**src/rtl/pad_serial_emulator_pkg.sv**
```systemverilog
// Shared types and constants for the NES/SNES controller shift-register emulator.
// Defines the frame modes, FSM states, frame lengths and button bit positions.
package pad_pkg;

  typedef enum logic {
    PAD_NES  = 1'b0,
    PAD_SNES = 1'b1
  } pad_mode_e;

  typedef enum logic [1:0] {
    IDLE  = 2'd0,
    LOAD  = 2'd1,
    SHIFT = 2'd2,
    DONE  = 2'd3
  } pad_state_e;

  localparam int unsigned NES_BITS  = 32'd8;
  localparam int unsigned SNES_BITS = 32'd16;

  localparam int unsigned NES_A     = 32'd0;
  localparam int unsigned NES_B     = 32'd1;
  localparam int unsigned NES_SEL   = 32'd2;
  localparam int unsigned NES_START = 32'd3;
  localparam int unsigned NES_UP    = 32'd4;
  localparam int unsigned NES_DOWN  = 32'd5;
  localparam int unsigned NES_LEFT  = 32'd6;
  localparam int unsigned NES_RIGHT = 32'd7;

  localparam int unsigned SNES_B     = 32'd0;
  localparam int unsigned SNES_Y     = 32'd1;
  localparam int unsigned SNES_SEL   = 32'd2;
  localparam int unsigned SNES_START = 32'd3;
  localparam int unsigned SNES_UP    = 32'd4;
  localparam int unsigned SNES_DOWN  = 32'd5;
  localparam int unsigned SNES_LEFT  = 32'd6;
  localparam int unsigned SNES_RIGHT = 32'd7;
  localparam int unsigned SNES_A     = 32'd8;
  localparam int unsigned SNES_X     = 32'd9;
  localparam int unsigned SNES_L     = 32'd10;
  localparam int unsigned SNES_R     = 32'd11;

  function automatic int unsigned frame_bits(pad_mode_e m);
    if (m == PAD_SNES) begin
      return SNES_BITS;
    end else begin
      return NES_BITS;
    end
  endfunction

endpackage

```
**src/rtl/pad_serial_emulator_if.sv**
```systemverilog
// Console-port and button-board signals of the pad emulator.
// master drives the console/button side, slave is the emulator itself.
interface pad_serial_emulator_if
  import pad_pkg::*;
#(
  parameter int unsigned MAX_BITS = 32'd16
);
  pad_mode_e           mode;
  logic [MAX_BITS-1:0] buttons;
  logic                pad_latch;
  logic                pad_clock;
  logic                pad_data;
  logic                poll_strobe;
  logic                connected;

  modport master (
    output mode, buttons, pad_latch, pad_clock,
    input  pad_data, poll_strobe, connected
  );

  modport slave (
    input  mode, buttons, pad_latch, pad_clock,
    output pad_data, poll_strobe, connected
  );
endinterface

```
**src/rtl/pad_serial_emulator_sync_edge.sv**
```systemverilog
// Multi-flop synchroniser for one asynchronous console line, followed by a
// history flop that yields one-clk rise and fall pulses.
module pad_sync_edge #(
  parameter int unsigned SYNC_STAGES = 32'd2
) (
  input  logic clk,
  input  logic reset,
  input  logic async_in,
  output logic rise,
  output logic fall
);
  logic [SYNC_STAGES-1:0] sync_r;
  logic                   prev_r;
  logic                   level_s;

  // synchroniser chain and edge-history flop
  always_ff @(posedge clk) begin
    if (reset) begin
      sync_r <= '0;
      prev_r <= 1'b0;
    end else begin
      sync_r <= {sync_r[SYNC_STAGES-2:0], async_in};
      prev_r <= level_s;
    end
  end

  assign level_s = sync_r[SYNC_STAGES-1];
  assign rise    = level_s & ~prev_r;
  assign fall    = ~level_s & prev_r;
endmodule

```
**src/rtl/pad_serial_emulator.sv**
```systemverilog
// NES/SNES controller emulator: loads synchronised buttons while the console
// latches and shifts them out on console clock rises, all in the board clock.
module pad_serial_emulator
  import pad_pkg::*;
#(
  parameter int unsigned MAX_BITS       = 32'd16,
  parameter int unsigned SYNC_STAGES    = 32'd2,
  parameter int unsigned TIMEOUT_CYCLES = 32'd2_000_000
) (
  input  logic                  clk,
  input  logic                  reset,
  pad_serial_emulator_if.slave  pad_if
);
  localparam int unsigned CNT_W = $clog2(MAX_BITS + 32'd1);
  localparam int unsigned TMO_W = $clog2(TIMEOUT_CYCLES + 32'd1);
  localparam logic [TMO_W-1:0] TMO_MAX = TMO_W'(TIMEOUT_CYCLES);

  logic                latch_rise_s;
  logic                latch_fall_s;
  logic                clock_rise_s;
  logic                clock_fall_unused_s;

  logic [MAX_BITS-1:0] btn_sync_r [SYNC_STAGES];
  logic [MAX_BITS-1:0] btn_sync_s;
  logic [MAX_BITS-1:0] mask_s;
  logic [CNT_W-1:0]    mode_len_s;

  pad_state_e          state_r, state_s;
  logic [MAX_BITS-1:0] sreg_r, sreg_s;
  logic [CNT_W-1:0]    cnt_r, cnt_s;
  logic [CNT_W-1:0]    frame_len_r, frame_len_s;
  logic                poll_strobe_s;
  logic                pad_data_s;

  logic                pad_data_r;
  logic                poll_strobe_r;
  logic                connected_r;
  logic [TMO_W-1:0]    tmo_cnt_r;

  pad_sync_edge #(.SYNC_STAGES(SYNC_STAGES)) u_latch_sync (
    .clk      (clk),
    .reset    (reset),
    .async_in (pad_if.pad_latch),
    .rise     (latch_rise_s),
    .fall     (latch_fall_s)
  );

  pad_sync_edge #(.SYNC_STAGES(SYNC_STAGES)) u_clock_sync (
    .clk      (clk),
    .reset    (reset),
    .async_in (pad_if.pad_clock),
    .rise     (clock_rise_s),
    .fall     (clock_fall_unused_s)
  );

  // plain synchroniser chain for the button bus
  always_ff @(posedge clk) begin
    if (reset) begin
      for (int i = 0; i < int'(SYNC_STAGES); i++) begin
        btn_sync_r[i] <= '0;
      end
    end else begin
      btn_sync_r[0] <= pad_if.buttons;
      for (int i = 1; i < int'(SYNC_STAGES); i++) begin
        btn_sync_r[i] <= btn_sync_r[i-1];
      end
    end
  end

  assign btn_sync_s = btn_sync_r[SYNC_STAGES-1];

  // SNES length is clamped so a narrow build never counts past its register
  assign mode_len_s = (frame_bits(pad_if.mode) > MAX_BITS) ? CNT_W'(MAX_BITS)
                                                            : CNT_W'(frame_bits(pad_if.mode));

  // keep only the bits belonging to the current frame length
  always_comb begin
    mask_s = '0;
    for (int i = 0; i < int'(MAX_BITS); i++) begin
      mask_s[i] = (CNT_W'(i) < frame_len_r);
    end
  end

  // FSM state and datapath registers
  always_ff @(posedge clk) begin
    if (reset) begin
      state_r       <= IDLE;
      sreg_r        <= '0;
      cnt_r         <= '0;
      frame_len_r   <= CNT_W'(NES_BITS);
      poll_strobe_r <= 1'b0;
      pad_data_r    <= 1'b1;
    end else begin
      state_r       <= state_s;
      sreg_r        <= sreg_s;
      cnt_r         <= cnt_s;
      frame_len_r   <= frame_len_s;
      poll_strobe_r <= poll_strobe_s;
      pad_data_r    <= pad_data_s;
    end
  end

  // next state; a latch rise aborts whatever frame is in progress
  always_comb begin
    state_s       = state_r;
    sreg_s        = sreg_r;
    cnt_s         = cnt_r;
    frame_len_s   = frame_len_r;
    poll_strobe_s = 1'b0;
    if (latch_rise_s) begin
      state_s     = LOAD;
      frame_len_s = mode_len_s;
      cnt_s       = '0;
    end else begin
      case (state_r)
        IDLE: state_s = IDLE;
        LOAD: begin
          if (latch_fall_s) begin
            cnt_s   = '0;
            state_s = SHIFT;
          end else begin
            sreg_s = btn_sync_s & mask_s;
          end
        end
        SHIFT: begin
          if (clock_rise_s) begin
            sreg_s = {1'b0, sreg_r[MAX_BITS-1:1]};
            cnt_s  = cnt_r + CNT_W'(1);
            if (cnt_s == frame_len_r) begin
              poll_strobe_s = 1'b1;
              state_s       = DONE;
            end else begin
              state_s = SHIFT;
            end
          end else begin
            state_s = SHIFT;
          end
        end
        DONE:    state_s = DONE;
        default: state_s = IDLE;
      endcase
    end
  end

  // wire level is active-low; after the last bit a real pad returns 1s (line low)
  always_comb begin
    pad_data_s = 1'b1;
    case (state_r)
      IDLE:    pad_data_s = 1'b1;
      LOAD:    pad_data_s = ~sreg_r[0];
      SHIFT:   pad_data_s = ~sreg_r[0];
      DONE:    pad_data_s = 1'b0;
      default: pad_data_s = 1'b1;
    endcase
  end

  // console-presence timeout, saturating at TIMEOUT_CYCLES
  always_ff @(posedge clk) begin
    if (reset) begin
      tmo_cnt_r   <= '0;
      connected_r <= 1'b0;
    end else if (latch_rise_s) begin
      tmo_cnt_r   <= '0;
      connected_r <= 1'b1;
    end else if (tmo_cnt_r != TMO_MAX) begin
      tmo_cnt_r   <= tmo_cnt_r + TMO_W'(1);
      connected_r <= connected_r & ((tmo_cnt_r + TMO_W'(1)) != TMO_MAX);
    end else begin
      tmo_cnt_r   <= tmo_cnt_r;
      connected_r <= 1'b0;
    end
  end

  assign pad_if.pad_data    = pad_data_r;
  assign pad_if.poll_strobe = poll_strobe_r;
  assign pad_if.connected   = connected_r;
endmodule

```
**src/flat_wrapper.sv**
```systemverilog
// flat-port wrapper written by rule: the top's interface ports become plain ports
module pad_serial_emulator_flat import pad_pkg::*;
#(
  parameter int unsigned MAX_BITS       = 32'd16,
  parameter int unsigned SYNC_STAGES    = 32'd2,
  parameter int unsigned TIMEOUT_CYCLES = 32'd2_000_000
)
  (clk, reset, pad_if_mode, pad_if_buttons, pad_if_pad_latch, pad_if_pad_clock, pad_if_pad_data, pad_if_poll_strobe, pad_if_connected);
  pad_serial_emulator_if #(.MAX_BITS(MAX_BITS)) pad_if_i ();
  input  logic clk;
  input  logic reset;
  input wire logic [$bits(pad_if_i.mode)-1:0] pad_if_mode;
  input wire logic [$bits(pad_if_i.buttons)-1:0] pad_if_buttons;
  input wire logic [$bits(pad_if_i.pad_latch)-1:0] pad_if_pad_latch;
  input wire logic [$bits(pad_if_i.pad_clock)-1:0] pad_if_pad_clock;
  output wire logic [$bits(pad_if_i.pad_data)-1:0] pad_if_pad_data;
  output wire logic [$bits(pad_if_i.poll_strobe)-1:0] pad_if_poll_strobe;
  output wire logic [$bits(pad_if_i.connected)-1:0] pad_if_connected;
  assign pad_if_i.mode = pad_if_mode;
  assign pad_if_i.buttons = pad_if_buttons;
  assign pad_if_i.pad_latch = pad_if_pad_latch;
  assign pad_if_i.pad_clock = pad_if_pad_clock;
  assign pad_if_pad_data = pad_if_i.pad_data;
  assign pad_if_poll_strobe = pad_if_i.poll_strobe;
  assign pad_if_connected = pad_if_i.connected;
  pad_serial_emulator #(.MAX_BITS(MAX_BITS), .SYNC_STAGES(SYNC_STAGES), .TIMEOUT_CYCLES(TIMEOUT_CYCLES)) u_core (.clk(clk), .reset(reset), .pad_if(pad_if_i));
endmodule
```
**config.mk**
```make
export PLATFORM = ihp-sg13g2
export DESIGN_NAME = pad_serial_emulator_flat
export DESIGN_NICKNAME = d
export VERILOG_FILES = /design/src/rtl/pad_serial_emulator_pkg.sv /design/src/rtl/pad_serial_emulator_if.sv /design/src/rtl/pad_serial_emulator_sync_edge.sv /design/src/rtl/pad_serial_emulator.sv /design/src/flat_wrapper.sv
export SDC_FILE = /design/constraint.sdc
export NUM_CORES = 1
export LEC_CHECK = 0
export BUFFER_PORTS_ARGS = -buffer_cell sg13g2_buf_2
export CORE_MARGIN = 20
export CORE_UTILIZATION = 50
export CTS_CLUSTER_DIAMETER = 100
export DETAILED_ROUTE_END_ITERATION = 16
export GPL_TIMING_DRIVEN = 1
export PLACE_DENSITY = 0.73
export REMOVE_ABC_BUFFERS = 1
export SETUP_SLACK_MARGIN = 0.1
export SKIP_CTS_REPAIR_TIMING = 1
export SYNTH_ARGS = -nofsm -noshare
export SYNTH_HDL_FRONTEND = slang
export SYNTH_SLANG_ARGS = --single-unit
```
**constraint.sdc**
```tcl
create_clock -name clk -period 1.73 [get_ports clk]
set_input_delay 0.0865 -clock clk [delete_from_list [all_inputs] [get_ports clk]]
set_output_delay 0.0865 -clock clk [all_outputs]
set_load 0.01 [all_outputs]
```
==> results.py, run 1 <==
metrics = {
    "die": {
        "core_area_sq_um": 12700,
        "die-area_sq_um": 24400,
        "die_w_um": 156,
        "initial_core_util": 0.531,
        "tap_cells": 0,
        "io_pins": 24,
        "rows": 29,
        "die_y_um": 156,
    },
    "drt": {
        "ant_nets": 0,
        "vias": 2584,
        "drt-initial-drc-count": 150,
        "drt_wl_total_um": 9170,
        "wl_per_cell_um": 18.0,
        "route.detailed.drc": 0,
        "firstDrtPassIters": 6,
        "routed_via_density": 5.08,
    },
    "clock_tree": {
        "worstSkewPairLatency_ps": 330,
        "cts_htree_levels": 4,
        "numCtsBuffers": 17,
        "cts.clk_slew.worst_paths_ps": 40,
        "cts_tree": "built",
        "cts_sinks": 87,
        "clk_path_buf_depth": 2,
        "root_buffer": "buf_4",
    },
    "synthesis": {
        "postSynthAreaPerCell_sq_um": 19.3,
        "synthCells": 349,
        "synth_cell_types": 27,
        "ys_seq_area_frac": 0.633,
        "synth_warnings": 1,
        "synth_area_sq_um": 6740,
        "synth-seq-cells": 87,
    },
    "worst_setup_path": {
        "cp.required_ps": 1930,
        "cp-endpoint": "u_core.pad_if.connected$_SDFF_PP0_",
        "r2r-start": "u_core.tmo_cnt_r[0]$_SDFFE_PP0P_",
        "critPathKind": "flip-flop to flip-flop",
        "worstSetupEndpointType": "flip-flop",
        "startpoint": "u_core.tmo_cnt_r[0]$_SDFFE_PP0P_",
        "start_kind": "flip-flop",
        "reg2reg_depth": 5,
        "reg2reg_slack_ps": 290,
        "cp_max_fo": 6,
        "rr_endpoint": "u_core.pad_if.connected$_SDFF_PP0_",
        "crit_arrival_ps": 1630,
    },
    "sta": {
        "setup_tns_ps": 0,
        "max_slew.worst_pin.slew_ps": 356,
        "drv_slew": 0,
        "finalSetupViolations": 0,
        "max_freq_ghz": 0.695,
        "finalWorstSetupSlack_ps": 291,
        "hold_viol_final": 0,
        "relSlewSlack": 0.858,
        "rsz0062_at_grt": "false",
        "drv_fanout": 1,
        "fin_crit_sh": 0.832,
        "fin_worst_skew_ps": 3.64,
        "period_needed_ps": 1440,
    },
    "power_and_ir_drop": {
        "finalPower_mw": 4.18,
        "ir_worst_vdd_v": 0.00501,
        "leakage_nw": 314,
        "power.density_nw_per_um2": 499,
    },
    "global_route": {
        "antenna_found_initial": 0,
        "overflow": 0,
        "grt_pass1_wl_um": 14800,
        "grt_max_degree": 17,
        "grt_usage": 0.0535,
        "grt_pass1_vias": 2581,
    },
    "min_path": {
        "min_path_type": "primary input to flip-flop",
    },
    "cells_and_area": {
        "final_nets": 523,
        "syn_to_final_growth_pct": 24.3,
        "design_area_sq_um": 8370,
        "drive_gt1_frac": 0.0825,
        "instances_no_fill": 509,
        "diodes": 0,
    },
    "outcome": {
        "failed_checks": "max-fanout violations",
        "outcome": "complete, but fails checks",
    },
    "place": {
        "placed_area_sq_um": 7590,
        "dpl_worst_slack_ps": 324,
        "placedCellCount": 462,
        "port_buffers": 23,
        "gp_congestion": 0.490,
        "dpl.hpwl_um": 6560,
    },
    "job": {
        "drv_cap": 0,
    },
}
-- routing by layer --
metal	global-route usage	wire length (um)	vias up
Metal1	-	-	1465
Metal4	0	94	0
Metal2	0.136	5280	1098
Metal5	0	0	-
Metal3	0.0842	3790	21
-- flip-flops by register name (all words and copies together), names as in the netlist, 2 cells and up --
signal / cells
u_core.state_r: 2
u_core.frame_len_r: 2
u_core.btn_sync_r: 32
u_core.u_clock_sync.sync_r: 2
u_core.sreg_r: 16
u_core.u_latch_sync.sync_r: 2
u_core.cnt_r: 5
u_core.tmo_cnt_r: 21
-- report_power, final --
group          switching [mW]  internal, mW  total (mW)
registers              0.0193          2.79        2.81
logic                  0.0804        0.0848       0.165
clock network           0.494         0.712        1.21
total                   0.594          3.59        4.18
-- worst min-delay path by stage --
stage | start | endpoint | slack [ps] | depth (start not counted)
CTS | pad_if_buttons[4] | u_core.btn_sync_r[0][4]$_SDFF_PP0_ | -110 | 2
finish | reset | u_core.btn_sync_r[0][4]$_SDFF_PP0_ | 60 | 3
global route | reset | u_core.btn_sync_r[0][4]$_SDFF_PP0_ | 60 | 3
detailed placement | pad_if_buttons[15] | u_core.btn_sync_r[0][15]$_SDFF_PP0_ | 240 | 2
global placement | pad_if_buttons[7] | u_core.btn_sync_r[0][7]$_SDFF_PP0_ | 240 | 2
floorplan | reset | u_core.frame_len_r[4]$_SDFFE_PP0P_ | 140 | 1
-- critical path: stages, from the launching register on --
cell and delay, ps:
dfrbpq_1 240, nand4_1 330, nor4_1 260, mux2_1 210, nor4_1 160, a221oi_1 110
-- cell usage after synthesis --
library cell / number / share of area
xnor2_1: 9 / 0.019
xor2_1: 14 / 0.030
buf_4: 1 / 0.0022
nor4_2: 1 / 0.0032
nand2b_1: 9 / 0.012
mux2_1: 1 / 0.0027
or4_1: 1 / 0.0022
and3_1: 8 / 0.015
nand3_1: 15 / 0.020
dfrbpq_1: 87 / 0.63
inv_1: 6 / 0.0048
and2_1: 3 / 0.0040
nor2b_1: 46 / 0.062
nor2_1: 49 / 0.053
nor4_1: 5 / 0.0081
nand3b_1: 1 / 0.0019
a21o_1: 1 / 0.0019
buf_1: 15 / 0.016
o21ai_1: 6 / 0.0081
nor3_1: 18 / 0.024
buf_2: 2 / 0.0027
nand2_1: 20 / 0.022
a22oi_1: 2 / 0.0032
a21oi_1: 9 / 0.012
tiehi: 1 / 0.0011
a221oi_1: 9 / 0.019
nand4_1: 10 / 0.016
-- cell families (layout without fill, tap and decap cells) --
| kind of cell | Yosys count | after routing | synth area share |
|---|---|---|---|
| AOI/OAI and AO/OA | 27 | 27 | 0.0447 |
| xor gates and xnor gates | 23 | 23 | 0.0496 |
| buffers and inverters | 24 | 98 | 0.0259 |
| DFF | 87 | 87 | 0.633 |
| muxes | 1 | 1 | 0.00269 |
| other | 1 | 87 | 0.00108 |
| and+or+nand+nor | 186 | 186 | 0.243 |
-- cell usage in the layout, fill, tap and decap left out --
| cell | synthesis | final |
|---|---|---|
| o21ai_1 | 6 | 6 |
| nand3_1 | 15 | 15 |
| nor3_1 | 18 | 18 |
| xor2_1 | 14 | 14 |
| a21oi_1 | 9 | 9 |
| xnor2_1 | 9 | 9 |
| buf_1 | 15 | 21 |
| dfrbpq_1 | 87 | 87 |
| nand2_1 | 20 | 20 |
| a22oi_1 | 2 | 2 |
| buf_2 | 2 | 24 |
| nand2b_1 | 9 | 9 |
| nor4_2 | 1 | 1 |
| buf_8 | 0 | 16 |
| a221oi_1 | 9 | 9 |
| nor4_1 | 5 | 5 |
| tiehi | 1 | 87 |
| or4_1 | 1 | 1 |
| nor2_1 | 49 | 49 |
| nand4_1 | 10 | 10 |
| nor2b_1 | 46 | 46 |
| nand3b_1 | 1 | 1 |
| and3_1 | 8 | 8 |
| inv_1 | 6 | 15 |
| and2_1 | 3 | 3 |
| dlygate4sd3_1 | 0 | 21 |
| a21o_1 | 1 | 1 |
| buf_4 | 1 | 1 |
| mux2_1 | 1 | 1 |
-- layout make-up --
class	count	area (sq um)
Timing Repair Buffer	66	713
Multi-Input combinational cell	237	2290
Sequential cell	87	4260
Clock inverter	9	49.0
Fill cell	604	4310
Tie cell	87	631
Inverter	6	32.7
Clock buffer	17	392
-- through the flow --
step | hold slack [ps] | utilization
final | 64.8 | 0.660
after global routing | 63.8 | 0.660
after CTS | -114 | 0.633
after detailed placement | 240 | 0.599
after global placement | 239 | 0.599
after floorplan | 139 | -
Note: power is estimated with default switching activity, not from simulation.
==> inputs of run 2 (changes only) <==
==> constraint.sdc (replaced) <==
create_clock -name clk -period 1.49 [get_ports clk]
set_input_delay 0.0745 -clock clk [delete_from_list [all_inputs] [get_ports clk]]
set_output_delay 0.0745 -clock clk [all_outputs]
set_load 0.01 [all_outputs]
==> results.py, run 2 (same netlist as run 1, synthesis figures left out) <==
metrics = {
    "cells_and_area": {
        "syn_to_final_growth_pct": 24.8,
        "instances_no_fill": 512,
        "top_regs": "u_core.btn_sync_r: 32 flops, u_core.tmo_cnt_r: 21 flops, u_core.sreg_r: 16 flops",
        "largest_register_ffs": 32,
        "fillers": 613,
        "final_nets": 526,
        "final_util": 0.663,
        "final_cell_mix": "dfrbpq_1 (87), tiehi (87), nor2_1 (48), nor2b_1 (45)",
        "largest_register": "u_core.btn_sync_r",
        "drive_gt1_frac": 0.0918,
        "diodes": 0,
    },
    "power_and_ir_drop": {
        "p_int_mw": 4.16,
        "p_clk_frac": 0.288,
        "seqPwrFrac": 0.672,
        "power.density_nw_per_um2": 577,
        "p_sw_frac": 0.142,
        "switching_power_mw": 0.687,
        "ir_worst_vdd_v": 0.00461,
        "leakage_nw": 312,
        "p_comb_frac": 0.039,
    },
    "sta": {
        "period_needed_ps": 1350,
        "hold_viol_final": 0,
        "finalSetupViolations": 0,
        "fin_worst_skew_ps": 5.60,
        "relSlewSlack": 0.864,
        "rsz0062_at_grt": "false",
        "drv_fanout": 1,
        "drv_slew": 0,
        "max_slew.worst_pin.slew_ps": 340,
        "fin_crit_sh": 0.904,
        "max_freq_ghz": 0.742,
        "setup_tns_ps": 0,
    },
    "drt": {
        "route.detailed.drc": 0,
        "routed_via_density": 5.04,
        "ant_nets": 0,
        "drt_wl_total_um": 9160,
        "vias": 2581,
        "wl_metal4_um": 106,
        "firstDrtPassIters": 4,
        "wl_metal3_um": 3620,
        "wl_per_cell_um": 17.9,
        "drt-initial-drc-count": 120,
        "wl_metal2_um": 5430,
    },
    "global_route": {
        "antenna_found_initial": 0,
        "grt_pass1_vias": 2532,
        "grt_pass1_wl_um": 14500,
        "overflow": 0,
        "grt_usage": 0.0523,
        "grt_max_degree": 17,
    },
    "worst_setup_path": {
        "r2r-start": "u_core.tmo_cnt_r[8]$_SDFFE_PP0P_",
        "cp_top_family": "simple AND/OR/NAND/NOR gates",
        "crit_arrival_ps": 1560,
        "cp_slowest_cell": "nand4_1",
        "reg2reg_depth": 6,
        "reg2reg_slack_ps": 140,
        "cp.required_ps": 1700,
        "start_kind": "flip-flop",
        "crit_buf_inv": 1,
        "cp_max_fo": 6,
        "path_cells": "nand4_1 -> nor4_2 -> buf_1 -> nand4_1 -> xor2_1 -> nor2_1",
        "cp-endpoint": "u_core.tmo_cnt_r[19]$_SDFFE_PP0P_",
        "rr_endpoint": "u_core.tmo_cnt_r[19]$_SDFFE_PP0P_",
        "crit_path_frequent_cell": "nand4_1",
        "worstSetupEndpointType": "flip-flop",
        "path_depth": 6,
        "cp_slowest_stage_delay_ps": 280,
        "critPathKind": "flip-flop to flip-flop",
        "startpoint": "u_core.tmo_cnt_r[8]$_SDFFE_PP0P_",
    },
    "die": {
        "initial_core_util": 0.531,
        "die_w_um": 156,
        "core_area_sq_um": 12700,
        "die_y_um": 156,
        "tap_cells": 0,
        "io_pins": 24,
        "rows": 29,
        "die-area_sq_um": 24400,
    },
    "clock_tree": {
        "root_buffer": "buf_4",
        "cts_htree_levels": 4,
        "numCtsBuffers": 17,
        "clk_path_buf_depth": 2,
        "worstSkewPairLatency_ps": 330,
        "cts_tree": "built",
        "cts.clk_slew.worst_paths_ps": 30,
        "cts_sinks": 87,
    },
    "place": {
        "gp_congestion": 0.491,
        "dpl.hpwl_um": 6530,
        "port_buffers": 23,
        "placedCellCount": 466,
    },
    "min_path": {
        "min_path_type": "primary input to flip-flop",
        "hold_path_depth": 3,
    },
    "outcome": {
        "failed_checks": "max-fanout violations",
        "outcome": "complete, but fails checks",
    },
    "job": {
        "drv_cap": 0,
    },
}
[run 2: power groups by stage]
| stage | logic [mW] | clock network, mW | registers, mW |
|---|---|---|---|
| floorplan | 0.0976 | 0 | 3.29 |
| global placement | 0.152 | 0 | 3.29 |
| detailed placement | 0.156 | 0 | 3.29 |
| CTS | 0.156 | 1.44 | 3.26 |
| global route | 0.213 | 1.53 | 3.26 |
| finish | 0.191 | 1.40 | 3.26 |
[run 2: worst min path at each step]
stage	start	endpoint	slack (ps)
floorplan	reset	u_core.frame_len_r[4]$_SDFFE_PP0P_	130
global placement	pad_if_buttons[12]	u_core.btn_sync_r[0][12]$_SDFF_PP0_	230
detailed placement	pad_if_buttons[8]	u_core.btn_sync_r[0][8]$_SDFF_PP0_	230
CTS	pad_if_buttons[14]	u_core.btn_sync_r[0][14]$_SDFF_PP0_	-130
global route	reset	u_core.btn_sync_r[0][7]$_SDFF_PP0_	20
finish	reset	u_core.btn_sync_r[0][5]$_SDFF_PP0_	20
[run 2: final cells by class]
cell class / instances / area, sq um / area share
Clock buffer: 17 / 392 / 0.0466
Clock inverter: 9 / 49.0 / 0.00583
Inverter: 6 / 32.7 / 0.00389
Multi-Input combinational cell: 237 / 2320 / 0.276
Sequential cell: 87 / 4260 / 0.507
Tie cell: 87 / 631 / 0.0751
Timing Repair Buffer: 69 / 719 / 0.0855
[run 2: tightest hold or removal path, stage by stage]
cell	delay [ps]
buf_2	80
buf_1	130
nor2b_1	50
[run 2: stage by stage]
stage	instance area (sq um)	setup slack, ps	power, mW	hold slack (ps)
4_1_cts	8060	122	4.85	-126
3_5_place_dp	7620	155	3.45	228
6_report	8400	143	4.85	22.1
3_3_place_gp	7620	201	3.44	227
5_1_grt	8400	27.9	5.00	22.4
2_1_floorplan	7220	-178	3.39	127
[run 2: routing by layer]
metal   track usage  share of wire
Metal2        0.137           0.59
Metal3       0.0791           0.40
Metal4            0          0.012
Metal5            0        0.00033
==> inputs of run 3 (changes only) <==
--- a/config.mk
+++ b/config.mk
@@ -12,7 +12,6 @@
 export DETAILED_ROUTE_END_ITERATION = 16
 export GPL_TIMING_DRIVEN = 1
 export PLACE_DENSITY = 0.73
-export REMOVE_ABC_BUFFERS = 1
 export SETUP_SLACK_MARGIN = 0.1
 export SKIP_CTS_REPAIR_TIMING = 1
 export SYNTH_ARGS = -nofsm -noshare
==> results.py, run 3 (same netlist as run 1, synthesis figures left out) <==
metrics = {
    "clock_tree": {
        "cts.clk_slew.worst_paths_ps": 30,
        "clk_path_buf_depth": 2,
        "worstSkewPairLatency_ps": 330,
        "numCtsBuffers": 17,
        "root_buffer": "buf_4",
        "cts_sinks": 87,
        "cts_tree": "built",
        "cts_htree_levels": 4,
    },
    "cells_and_area": {
        "largest_register_ffs": 32,
        "fillers": 616,
        "final_cell_mix": "tiehi (87), dfrbpq_1 (84), nor2_1 (49), nor2b_1 (44), buf_1 (29)",
        "diodes": 0,
        "syn_to_final_growth_pct": 25.8,
        "largest_register": "u_core.btn_sync_r",
        "instances_no_fill": 520,
        "final_nets": 534,
        "final_common_cell": "tiehi",
        "drive_gt1_frac": 0.100,
        "top_regs": "u_core.btn_sync_r: 32 flops, u_core.tmo_cnt_r: 21 flops, u_core.sreg_r: 16 flops",
    },
    "worst_setup_path": {
        "worstSetupEndpointType": "flip-flop",
        "reg2reg_depth": 11,
        "crit_arrival_ps": 1530,
        "r2r-start": "u_core.tmo_cnt_r[0]$_SDFFE_PP0P_",
        "startpoint": "u_core.tmo_cnt_r[0]$_SDFFE_PP0P_",
        "critPathKind": "flip-flop to flip-flop",
        "path_cells": "nand4_1 -> buf_1 -> buf_1 -> buf_1 -> buf_1 -> buf_1 -> buf_1 -> buf_1 -> nor2_1 -> xnor2_1 -> nor2_1",
        "cp_max_fo": 6,
        "crit_path_frequent_cell": "buf_1",
        "cp_slowest_stage_delay_ps": 210,
        "cp.required_ps": 1710,
        "start_kind": "flip-flop",
        "reg2reg_slack_ps": 180,
        "cp_slowest_cell": "dfrbpq_2",
    },
    "job": {
        "drv_cap": 0,
    },
    "drt": {
        "firstDrtPassIters": 4,
        "wl_metal4_um": 186,
        "drt_wl_total_um": 9360,
        "drt-initial-drc-count": 98,
        "ant_nets": 0,
        "vias": 2625,
        "wl_per_cell_um": 18.0,
        "wl_metal2_um": 5330,
        "route.detailed.drc": 0,
        "wl_metal3_um": 3840,
        "routed_via_density": 5.05,
    },
    "min_path": {
        "hold_path_depth": 1,
        "hold_start": "u_core.btn_sync_r[0][2]$_SDFF_PP0_",
        "min_path_type": "flip-flop to flip-flop",
    },
    "die": {
        "die_y_um": 156,
        "core_area_sq_um": 12700,
        "io_pins": 24,
        "die_w_um": 156,
        "initial_core_util": 0.531,
        "tap_cells": 0,
        "rows": 29,
        "die-area_sq_um": 24400,
    },
    "place": {
        "port_buffers": 23,
        "dpl_worst_slack_ps": 171,
        "placedCellCount": 465,
        "dpl.hpwl_um": 6570,
        "gp_congestion": 0.495,
    },
    "outcome": {
        "failed_checks": "max-fanout violations",
        "outcome": "complete, but fails checks",
    },
    "sta": {
        "fin_crit_sh": 0.882,
        "fin_worst_skew_ps": 4.76,
        "relSlewSlack": 0.882,
        "max_slew.worst_pin.slew_ps": 296,
        "hold_viol_final": 0,
        "finalSetupViolations": 0,
        "finalWorstSetupSlack_ps": 176,
        "setup_tns_ps": 0,
        "period_needed_ps": 1310,
        "timing.hold.ws_ps": 257,
        "drv_slew": 0,
        "rsz0062_at_grt": "true",
        "drv_fanout": 1,
        "max_freq_ghz": 0.761,
    },
    "global_route": {
        "antenna_found_initial": 0,
        "grt_usage": 0.0529,
        "grt_max_degree": 17,
        "overflow": 0,
        "grt_pass1_vias": 2571,
        "grt_pass1_wl_um": 14500,
    },
    "power_and_ir_drop": {
        "ir_worst_vdd_v": 0.00577,
        "leakage_nw": 306,
        "power.density_nw_per_um2": 573,
    },
}
==> run 3: path summary, 6_finish.rpt <==
kind	end
hold reg to reg	u_core.btn_sync_r[0][18]$_SDFF_PP0_
hold / removal	u_core.btn_sync_r[0][18]$_SDFF_PP0_
setup / recovery	u_core.tmo_cnt_r[5]$_SDFFE_PP0P_
setup reg to reg	u_core.tmo_cnt_r[5]$_SDFFE_PP0P_
==> run 3: stage by stage <==
| step | total power, mW | instance area (sq um) | utilization |
|---|---|---|---|
| 5_1_grt | 5.00 | 8480 | 0.668 |
| 2_1_floorplan | 3.40 | 7360 | - |
| 4_1_cts | 4.85 | 8060 | 0.636 |
| 6_report | 4.86 | 8480 | 0.668 |
| 3_3_place_gp | 3.45 | 7620 | 0.601 |
| 3_5_place_dp | 3.45 | 7620 | 0.601 |
==> run 3: worst max-delay path, delay by kind of cell (launching register included) <==
family                    cells  cell delay (ps)
buffers and inverters         7              550
and+or+nand+nor               3              340
DFF                           1              210
xor gates and xnor gates      1              100
==> run 3: power breakdown <==
group,total (mW),switching [mW],internal [mW]
clock network,1.40,0.573,0.827
registers,3.26,0.0232,3.24
logic,0.193,0.0934,0.0995
==> run 3: cell type report <==
type	count	area, sq um	share of cell area
clock buffers	17	392	0.0462
tie cells	87	631	0.0745
inverters	6	32.7	0.00385
multi-input cells	237	2310	0.272
repair buffers	77	797	0.0940
clock inverters	9	49.0	0.00578
flip-flops and latches	87	4270	0.503
==> run 3: layer usage <==
layer | vias to the layer above | global-route usage | part of all wire
Metal4 | 0 | 0.000760 | 0.020
Metal3 | 24 | 0.0830 | 0.41
Metal5 | - | 0 | 0
Metal1 | 1486 | - | -
Metal2 | 1115 | 0.134 | 0.57
